`src/rtl/keypad_decoder.sv`:
```
// keypad_decoder: assembles 5-clock scan frames from row drive and column sense,
// debounces at frame granularity and emits one-shot key events.
module keypad_decoder #(
    parameter int DEB_FRAMES = 3,
    parameter int REL_FRAMES = 2
) (
    input  logic       clk_sec,
    input  logic       rst_n,
    input  logic [3:0] ent_teclado,
    input  logic [3:0] col,
    output logic       key_valid,
    output logic [3:0] key_code,
    output logic       key_held
);
    localparam logic [3:0] DEB = 4'(DEB_FRAMES);
    localparam logic [3:0] REL = 4'(REL_FRAMES);

    typedef enum logic [1:0] {IDLE, DEBOUNCE, HELD, RELEASE} state_t;

    state_t     state, state_n;
    logic [3:0] cnt, cnt_n, cand, cand_n, rows_seen, hit_code;
    logic       hit, amb, accept;
    logic       eval, row_phase, col_one, col_multi, frame_ok, f_single, f_empty;
    logic [1:0] r, c;

    assign eval      = ent_teclado == 4'b1111;
    assign row_phase = $onehot(ent_teclado);
    assign col_one   = $onehot(col);
    assign col_multi = (col != 4'b0000) && !col_one;
    assign r = ent_teclado[3] ? 2'd0 : ent_teclado[2] ? 2'd1 : ent_teclado[1] ? 2'd2 : 2'd3;
    assign c = col[3] ? 2'd0 : col[2] ? 2'd1 : col[1] ? 2'd2 : 2'd3;
    // A frame only counts once every row has been sampled since the last evaluation.
    assign frame_ok = eval && rows_seen == 4'b1111;
    assign f_single = frame_ok && !amb && hit;
    assign f_empty  = frame_ok && !amb && !hit;

    always_ff @(posedge clk_sec or negedge rst_n) begin
        if (!rst_n) begin
            rows_seen <= '0;
            hit       <= 1'b0;
            hit_code  <= '0;
            amb       <= 1'b0;
        end else if (eval) begin
            rows_seen <= '0;
            hit       <= 1'b0;
            hit_code  <= '0;
            amb       <= 1'b0;
        end else if (row_phase) begin
            rows_seen[r] <= 1'b1;
            if (col_one) begin
                hit      <= 1'b1;
                hit_code <= {r, c};
                if (hit) amb <= 1'b1;
            end
            if (col_multi) amb <= 1'b1;
        end else begin
            amb <= 1'b1;
        end
    end

    always_comb begin
        state_n = state;
        cnt_n   = cnt;
        cand_n  = cand;
        accept  = 1'b0;
        if (frame_ok) begin
            case (state)
                IDLE: if (f_single) begin
                    cand_n = hit_code;
                    if (DEB == 4'd1) begin
                        state_n = HELD;
                        accept  = 1'b1;
                    end else begin
                        state_n = DEBOUNCE;
                        cnt_n   = 4'd1;
                    end
                end
                DEBOUNCE: if (!f_single) begin
                    state_n = IDLE;
                end else if (hit_code == cand) begin
                    cnt_n = cnt + 4'd1;
                    if (cnt + 4'd1 == DEB) begin
                        state_n = HELD;
                        accept  = 1'b1;
                    end
                end else begin
                    cand_n = hit_code;
                    cnt_n  = 4'd1;
                end
                HELD: if (f_empty) begin
                    state_n = (REL == 4'd1) ? IDLE : RELEASE;
                    cnt_n   = 4'd1;
                end
                RELEASE: if (f_empty) begin
                    cnt_n = cnt + 4'd1;
                    if (cnt + 4'd1 == REL) state_n = IDLE;
                end else begin
                    state_n = HELD;
                end
                default: state_n = IDLE;
            endcase
        end
    end

    always_ff @(posedge clk_sec or negedge rst_n) begin
        if (!rst_n) begin
            state     <= IDLE;
            cnt       <= '0;
            cand      <= '0;
            key_valid <= 1'b0;
            key_code  <= '0;
            key_held  <= 1'b0;
        end else begin
            state     <= state_n;
            cnt       <= cnt_n;
            cand      <= cand_n;
            key_valid <= accept;
            key_code  <= accept ? cand_n : key_code;
            key_held  <= (state_n == HELD) || (state_n == RELEASE);
        end
    end
endmodule

```
`config.mk`:
```
export PLATFORM = asap7
export DESIGN_NAME = keypad_decoder
export DESIGN_NICKNAME = d
export VERILOG_FILES = /design/src/rtl/keypad_decoder.sv
export SDC_FILE = /design/constraint.sdc
export NUM_CORES = 1
export LEC_CHECK = 0
export BUFFER_PORTS_ARGS = -buffer_cell BUFx4_ASAP7_75t_R
export CORE_ASPECT_RATIO = 1.25
export CORE_UTILIZATION = 40
export CORNER = BC
export CTS_CLUSTER_SIZE = 20
export DETAILED_ROUTE_END_ITERATION = 10
export GPL_ROUTABILITY_DRIVEN = 1
export PLACE_DENSITY = 0.56
export SYNTH_ARGS = -nofsm -noshare
export SYNTH_HDL_FRONTEND = slang
export SYNTH_SLANG_ARGS = --single-unit
```
`constraint.sdc`:
```
# times in ps, capacitances in fF
create_clock -name clk_sec -period 610 [get_ports clk_sec]
set_clock_uncertainty 10 [all_clocks]
set_input_delay 30.5 -clock clk_sec [delete_from_list [all_inputs] [get_ports clk_sec]]
set_output_delay 30.5 -clock clk_sec [all_outputs]
set_load 1 [all_outputs]
```
==> results of run 1 <==
kinds of logic after synthesis:
kind of cell	count (synthesis)
flops	25
other cells	1
xor+xnor	7
buf+inv	33
compound gates	44
fa+ha+maj	1
simple gates	57
layout make-up:
type / instances / area (um^2) / area share, %
clock buffers: 4 / 0.292 / 1.07
repair buffers: 19 / 1.82 / 6.69
well taps: 62 / 1.81 / 6.63
flip-flops and latches: 25 / 9.48 / 34.8
inverters: 23 / 1.02 / 3.75
tie cells: 25 / 1.09 / 4.01
multi-input cells: 109 / 11.7 / 43.1
through the flow:
stage                     utilization [%]  area (um^2)  setup WS, ps  hold WS [ps]  cells
after floorplan                         -         24.5           409          3.60    192
after global placement               46.8         26.7           374          29.5    259
after detailed placement             46.8         26.7           373          29.5    259
after CTS                            47.7         27.2           394         0.184    266
after global routing                 47.8         27.3           389          3.12    267
final                                47.8         27.3           394          4.94    267
metal layers:
| metal | wire [um] | up-vias | GRT usage (%) |
|---|---|---|---|
| M2 | 142 | 840 | 10.9 |
| M7 | 0 | - | 0 |
| M6 | 0 | 0 | 0 |
| M5 | 8 | 0 | 1.98 |
| M4 | 20 | 8 | 1.20 |
| M3 | 195 | 44 | 11.2 |
| M1 | - | 617 | - |
sequential cells by signal (all words and copies together) (netlist names):
name / count
cand: 4
cnt: 4
hit_code: 4
key_code: 4
rows_seen: 4
amb: 1
hit: 1
key_held: 1
key_valid: 1
state: 1
worst max-delay path: stages (launching register included):
cell and delay [ps]:
DFFASRHQNx1 61, XOR2x2 27, OR4x1 34, OR2x2 22, OR5x1 36, AOI22x1 12
power groups by stage:
stage	registers (uW)	clock network (uW)	logic, uW
2_1_floorplan	64.3	0	33.5
3_3_place_gp	67.1	0	35.8
3_5_place_dp	67.2	0	36.1
4_1_cts	65.6	27.9	36.6
5_1_grt	66.3	29.2	38.2
6_report	65.6	27.0	36.5
cell usage after synthesis (2+ instances only):
cell          n
OR2x2         2
OR4x2         2
AND2x2        8
AND4x1        2
INVx1        22
BUFx2         3
OA21x2        8
BUFx6f        4
OAI21x1       5
NAND2x1      11
OR4x1         4
XNOR2x2       2
AOI21x1       8
AND3x1        6
AO221x1       2
NOR2x1        8
XOR2x2        5
AO21x1       12
AOI211x1      2
OR3x1         7
OR5x1         2
DFFASRHQNx1  25
AO22x1        2
BUFx4f        2
final timing paths:
kind                                     end  slack, ps
worst min register to register  rows_seen[0]         31
max in group asynchronous       rows_seen[1]        529
min in group asynchronous        key_code[1]         12
worst min-delay path            rows_seen[1]          5
worst max register to register      key_held        394
worst max-delay path                key_held        394
what timing repair did:
| action | CTS | global route |
|---|---|---|
| hold buffers | 3 | 1 |
| hold endpoints to repair | 25 | 3 |
| endpoints found under the setup margin | 0 | 0 |
==> run metrics, run 1 <==
RSZ-0062 raised after global routing=false; GP Congestion=between 0.5 and 0.6; CP max FO=4; clock latency on the worst-skew pair=37 ps; largest net degree at the start of global routing=20; arrival time worst endpoint=230 ps; share of layout cells above drive strength 1=28.3%; drc violations=0; most frequent cells in the layout=DFFASRHQNx1 (25), TIEHIx1 (25), INVx1 (22); CTS Buffer Depth=2; Yosys cell types=38; RR Startpoint=hit_code[1]; mean post-synth cell area=0.139 um^2; simple-gate portion of the synthesized area=a little under a quarter; CP required=623 ps; XOR/XNOR Fraction of Synth Area=4.80%; final net count=216; Synth Cell Area=roughly 23 um^2; Cells after Synth=between 150 and 200; Pwr Density=4730 nW/um^2; core area=56.9 um^2; hold path cells=3; total gr overflow=0; first-pass GRT wire length=623 um; IO Port Bufs=15; clock power share=20.9%; Initial Util=41.1%; Via density=5.65; register area share after synthesis=40.5%; Worst-Margin Slew=68.6 ps; WL per Instance=1.37 um; die height=10.6 um; area share of fa/ha/maj cells after synthesis=less than 1%; final wirelength=367 um; 1st-iter DRT viols=16; Seq pwr share=between 50% and 60%; Yosys reg bits=25; combinational power share=28.3%; largest cells by area after synthesis=DFFASRHQNx1 (40%), AO21x1 (4.5%), INVx1 (4.1%); Synth-to-Final Area Change=16.4%; WS Path Type=reg -> reg; Slew HR=78.6%; setup violators final=0; I/O pins=16; Hold Path Origin=ent_teclado[1]; Tot Pwr=between 100 and 150 uW; status=complete, no violations; Synth Warn #=1; Yosys top cell area share=40.5%; CTS clock-pin slew for the worst setup and hold paths=between 30 and 40 ps; # rows=31; max capacitance violation total=0; fin. max-slew vios=0; gr usage total=5.22%; critical path capture point type=flop; htree depth=1; worst setup path start=hit_code[1]; vias in the first global route=1357; ANT cells=0; main combinational cell family by area after synthesis=simple AND/OR/NAND/NOR gates; sw frac=between 30% and 40%; dpl hpwl=a little under 300 um; worst-case reg-to-reg path depth=5; Compound-Gate Fraction of Synth Area=21.6%; clk sinks=25; P_leak=0.0145 uW; via count=1509; Tmin final=216 ps; Psw=45.7 uW; Fin. Hold Viols=0; worst hold-check path type=in -> reg; Max rail drop VDD=1.09 mV; area leader, netlist=DFFASRHQNx1; CTS Root Cell=BUFx2; PostCTS Resize Cnt=0; total die area=93.3 um^2; FFs w/ async S/R, synth=100%; fill count=approximately 330; Antenna Violating Nets Remaining=0; Fin Setup TNS=0 ps; postcts setup bufs=0; prevailing post-synth register cell=DFFASRHQNx1; Peak Freq=4.63 GHz; drt first pass iters=3; Num CTS Buffers=3; die width=between 8 and 9 um; Tcrit/Tclk final=35.4%; CTS tree=done; CP startpoint kind=flop; Int Pwr=83.3 uW
No activity file was read; power rests on OpenSTA's default activity.
==> run 2, diff against run 1 <==
Settings changed: ABC_AREA set to 1, PLACE_DENSITY 0.56 to 0.58.
Clock period 610 ps to 180 ps, I/O delays scaled along.
==> run metrics, run 2 <==
via count=1550 (+2.7%); count leader, synth=INVx1; global route hottest layer=M3; largest cells by area after synthesis=DFFASRHQNx1 (41%), OAI21x1 (9.7%), NAND2x1 (8.8%); total gr overflow=0 (unchanged); gr usage total=5.78% (+0.56 points); Yosys cell types=26 (-32%); GP Congestion=0.503 (-5.8%); Synth Cell Area=22.9 um^2 (-2.1%); Yosys reg bits=25 (unchanged); Max rail drop VDD=3.20 mV (+190%); Pwr Density=12900 nW/um^2 (+170%); max capacitance violation total=0 (unchanged); non-filler cells, final=317 (+19%); most common cell after layout, fill and taps aside=BUFx3; RR Startpoint=rows_seen[0]; critical path capture point type=flop; share of layout cells above drive strength 1=39.2% (+11 points); drt first pass iters=2 (-1); I/O pins=16 (unchanged); Worst-Margin Slew=79.6 ps (+11.1 ps); clock latency on the worst-skew pair=36 ps (about the same); P_leak=0.0189 uW (+30%); CP max FO=7 (+3); Slew HR=75.1% (-3.5 points); worst hold path endpoint=hit_code[1]; fin. max-slew vios=0 (unchanged); CP startpoint kind=flop; WS Path Type=reg -> reg; area leader, netlist=DFFASRHQNx1; Tmin final=187 ps (-28.7 ps); RSZ-0062 raised after global routing=true; arrival time worst endpoint=211 ps (-19 ps); total die area=91.7 um^2 (-1.7%); worst hold-check path type=in -> reg; status=complete, but fails checks; largest net degree at the start of global routing=26 (+30%); Fin Hold WS=1.35 ps (-3.59 ps); vias in the first global route=1673 (+23%); hold path cells=5 (+2); Hold Path Origin=col[3]; CP required=203 ps (-420 ps); die width=8.77 um (-0.83%); first-pass GRT wire length=695 um (+12%); setup ws final=-7.32 ps (-401 ps); Fin. Hold Viols=0 (unchanged); WL per Instance=1.21 um (-12%); CTS Root Cell=BUFx2; dpl hpwl=318 um (+7.1%); Peak Freq=5.34 GHz (+15%); CTS Buffer Depth=2 (unchanged); RR Endpoint=key_code[0]; most frequent cells in the layout=BUFx3 (31), INVx1 (30), DFFASRHQNx1 (25), TIEHIx1 (25), BUFx2 (22); Synth Warn #=1 (unchanged); M4 GRT Util=1.16% (-0.037 points); final wirelength=384 um (+4.6%); Initial Util=40.9% (-0.22 points); # rows=31 (unchanged); final net count=266 (+23%); 1st-iter DRT viols=13 (-3); top cells by count, synth=INVx1 (31), DFFASRHQNx1 (25), NAND2x1 (23); CTS clock-pin slew for the worst setup and hold paths=31 ps (about the same); M3 Track Usage GR=13.9% (+2.7 points); mean post-synth cell area=0.141 um^2 (+0.88%); htree depth=1 (unchanged); IO Port Bufs=15 (unchanged); Antenna Violating Nets Remaining=0 (unchanged); Yosys top cell area share=41.4% (+0.88 points); FFs w/ async S/R, synth=100% (unchanged); failing checks=setup timing; Via density=4.89 (-13%); clk sinks=25 (unchanged); Tot Pwr=408 uW (+220%); Tcrit/Tclk final=104% (+69 points); M2 Usage GRT=11.2% (+0.28 points); register area share after synthesis=41.4% (+0.88 points); prevailing post-synth register cell=DFFASRHQNx1; Cells after Synth=163 (-3.0%); Synth-to-Final Area Change=38.6%; drc violations=0 (unchanged); ANT cells=0 (unchanged); die height=10.5 um (-0.86%); Placed Cells incl. Taps=288 (+11%); setup violators final=10 (+10); worst-case reg-to-reg path depth=8 (+3); core area=56.0 um^2 (-1.6%); flop2flop setup slack=-7 ps (-401 ps); Num CTS Buffers=3 (unchanged); CTS tree=done
==> run 2: worst max path at each step <==
stage	start	endpoint	slack, ps	cells after the start
global placement	cand[0]	key_code[0]	-2	8
finish	rows_seen[0]	key_code[0]	-7	8
global route	rows_seen[0]	key_code[0]	-15	8
floorplan	hit_code[1]	key_code[0]	-12	8
CTS	rows_seen[3]	key_code[0]	-8	8
detailed placement	rows_seen[2]	key_code[0]	-5	8
==> run 2: through the flow <==
stage               setup slack [ps]  instance area [um^2]  utilization [%]  setup TNS, ps
global route                   -15.1                  31.7             56.6           -129
global placement               -1.60                  29.5             52.5          -5.92
floorplan                      -12.2                  24.1                -          -89.1
CTS                            -8.35                  31.5             56.2          -38.2
detailed placement             -5.17                  29.5             52.5          -16.6
finish                         -7.32                  31.7             56.6          -29.8
==> run 2: area by class of cell <==
type | count | area, um^2
multi-input cells | 104 | 11.9
well taps | 62 | 1.81
repair buffers | 65 | 5.70
fillers | 298 | 24.3
flip-flops and latches | 25 | 9.48
clock buffers | 4 | 0.292
inverters | 32 | 1.43
tie cells | 25 | 1.09
==> run 2: cell families after synthesis <==
group	share of synthesized area, %
and+or+nand+nor	28.3
AOI/OAI and AO/OA	17.3
buffers and inverters	7.32
other	0.191
xor gates and xnor gates	5.60
DFF	41.4
==> run 2: report_power, final <==
part / switching, uW / internal (uW) / leakage (uW) / total, uW
sequential: 11.6 / 173 / 0.00281 / 184
combinational: 64.0 / 67.8 / 0.0159 / 132
clock: 62.3 / 29.9 / 0.000174 / 92.2
==> run 2: worst max-delay path, stage by stage (launching register included) <==
cell and delay [ps]:
DFFASRHQNx1 48, NOR2x1 15, NAND2x2 17, NOR3x2 16
NAND3x2 21, INVx2 11, NAND2x2 17, BUFx3 20
OAI21x1 8
==> run 2: repair_timing <==
| action | CTS | global route |
|---|---|---|
| gates resized for setup | 2 | 0 |
| hold buffers | 18 | 0 |
| endpoints found under the hold margin | 34 | 0 |
| pin swaps | 3 | 15 |
| setup endpoints to repair | 13 | 14 |
| setup buffers | 4 | 3 |
==> run 2: routing by layer <==
metal / up-vias / routed length [um] / part of all wire (%)
M1: 666 / - / -
M2: 851 / 131 / 34
M3: 30 / 227 / 59
M4: 3 / 20 / 5.2
M5: 0 / 4 / 1.0
M6: 0 / 0 / 0
M7: - / 0 / 0
==> run 3, diff against run 2 <==
Settings changed: BUFFER_PORTS_ARGS -buffer_cell BUFx4_ASAP7_75t_R to -buffer_cell BUFx3_ASAP7_75t_R, CORE_UTILIZATION 40 to 29, MAX_ROUTING_LAYER set to M5, PLACE_DENSITY 0.58 to 0.45.
==> run metrics, run 3 (synthesized netlist as in run 2, its figures left out) <==
worst setup path start=rows_seen[1]; clock power share=28.3% (+5.7 points); P_leak=0.0206 uW (+9.4%); Pwr Density=13300 nW/um^2 (+3.7%); M4 wire length=15 um (-25%); slowest stage cell, crit path=DFFASRHQNx1; dpl hpwl=329 um (+3.4%); final net count=281 (+5.6%); final design utilization=43.8% (-13 points); fill count=407 (+37%); Via density=4.67 (-4.4%); Tmin final=187 ps (-0.670 ps); setup violators final=9 (-1); Max Used Layer=M5; Psw=143 uW (+3.4%); clock latency on the worst-skew pair=38 ps (+2 ps); final wirelength=411 um (+7.0%); most frequent cells in the layout=BUFx3 (52), INVx1 (29), BUFx2 (28); Tcrit/Tclk final=104% (-0.37 points); Max stage delay on crit path=49 ps (about the same); CTS Root Cell=BUFx2; Multi-input gate area=12.2 um^2 (+2.1%); drc violations=0 (unchanged); Final Cell Area=33.5 um^2 (+5.7%); RR Startpoint=rows_seen[1]; CTS Buffer Depth=2 (unchanged); share of layout cells above drive strength 1=44.4% (+5.2 points); CTS tree=done; setup ws final=-6.65 ps (+0.670 ps); Fin Hold WS=0.770 ps (-0.579 ps); vias in the first global route=1718 (+2.7%); IO Port Bufs=15 (unchanged); Int Pwr=305 uW (+13%); worst hold-check path type=in -> async; Synth-to-Final Area Change=46.5%; RSZ-0062 raised after global routing=true; CP max FO=7 (unchanged); failing checks=setup timing; cells along the critical path=NOR2x1 -> NAND2x2 -> NOR3x2 -> NAND3x2 -> INVx2 -> NAND2x2 -> NAND2x1 -> OAI21x1; arrival time worst endpoint=201 ps (-10 ps); I/O pins=16 (unchanged); WL M2=146 um (+11%); CTS clock-pin slew for the worst setup and hold paths=32 ps (about the same); CP bufs+invs=1 (-1); Fin. Hold Viols=0 (unchanged); htree depth=1 (unchanged); largest net degree at the start of global routing=26 (unchanged); total gr overflow=0 (unchanged); die width=9.95 um (+13%); 1st-iter DRT viols=20 (+7); Num CTS Buffers=3 (unchanged); first-pass GRT wire length=716 um (+3.0%); WS Path Type=reg -> reg; critical path capture point type=flop; Seq pwr share=41.2% (-3.9 points); fin. max-slew vios=0 (unchanged); Top Family by Delay on Critical Path=simple AND/OR/NAND/NOR gates; max capacitance violation total=0 (unchanged); most common cell after layout, fill and taps aside=BUFx3; CP required=195 ps (-9 ps); total die area=119 um^2 (+29%); Max rail drop VDD=3.37 mV (+5.2%); via count=1598 (+3.1%); # rows=36 (+16%); die height=11.9 um (+14%); CP dominant cell by count=NAND2x2; sw frac=31.9% (-1.9 points); Initial Util=29.9% (-11 points); status=complete, but fails checks; Worst-Margin Slew=81.5 ps (+1.90 ps); clk sinks=25 (unchanged); Area after DPL=29.6 um^2 (+0.54%); WL per Instance=1.20 um (-0.79%); register area=9.48 um^2 (unchanged); drt first pass iters=2 (unchanged); core area=76.6 um^2 (+37%); Peak Freq=5.36 GHz (+0.36%); combinational power share=30.5% (-1.8 points); DP Worst Slack=-5.31 ps (-0.146 ps); M3 WL=236 um (+4.0%); gr usage total=6.06% (+0.28 points); GP Congestion=0.604 (+20%); Slew HR=74.5% (-0.59 points); CP startpoint kind=flop; ANT cells=0 (unchanged); Antenna Violating Nets Remaining=0 (unchanged)
-- run 3: changes by cell type in the layout (fill, tap and decap cells not counted), moves of 2 or more --
cell,change
NAND2x1,-2
BUFx4,-15
NAND2x2,+2
BUFx3,+21
BUFx2,+6
-- run 3: metal layers --
| layer | vias to the layer above | GRT usage, % |
|---|---|---|
| M3 | 32 | 11.2 |
| M4 | 7 | 0.788 |
| M6 | 0 | - |
| M2 | 863 | 8.75 |
| M5 | 0 | 1.60 |
| M1 | 696 | - |
| M7 | - | - |
-- run 3: power by group through the flow --
stage	logic (uW)	clock network, uW	registers (uW)
after floorplan	70.0	0	195
after global placement	121	0	189
after detailed placement	122	0	189
after CTS	136	130	185
after global routing	144	136	186
final	137	127	184
-- run 3: path summary, 6_finish.rpt --
check	cells after the start	endpoint	slack, ps
max	8	key_code[3]	-7
min	4	cnt[1]	0.8
max reg2reg	8	key_code[3]	-7
min reg2reg	1	amb	30
max in group asynchronous	4	cand[0]	137
min in group clk_sec	5	hit_code[3]	3
-- run 3: stage by stage --
step                      setup TNS, ps  power, uW  std cells
final                             -30.4        448        342
after global routing               -130        465        342
after CTS                         -45.8        451        333
after detailed placement          -20.3        312        299
after global placement            -14.1        311        299
after floorplan                   -89.1        265        187
-- run 3: timing repair --
item / CTS / global route
hold endpoints to repair: 35 / 0
setup buffers: 5 / 9
resized for setup: 8 / 3
endpoints found under the setup margin: 12 / 15
hold buffers: 25 / 0
pin swaps: 9 / 5
-- run 3: final cells by class --
cell class,instances,share of cell area (%)
repair buffers,80,20.2
tie cells,25,3.26
flip-flops and latches,25,28.2
multi-input cells,104,36.3
well taps,72,6.26
clock buffers,4,1.35
inverters,32,4.35
-- run 3: worst reg2reg max path: cells and delay by family, from the launching register on --
kind / cells / stage delay, ps
and+or+nand+nor: 6 / 97
DFF: 1 / 49
buffers and inverters: 1 / 11
AOI/OAI and AO/OA: 1 / 7
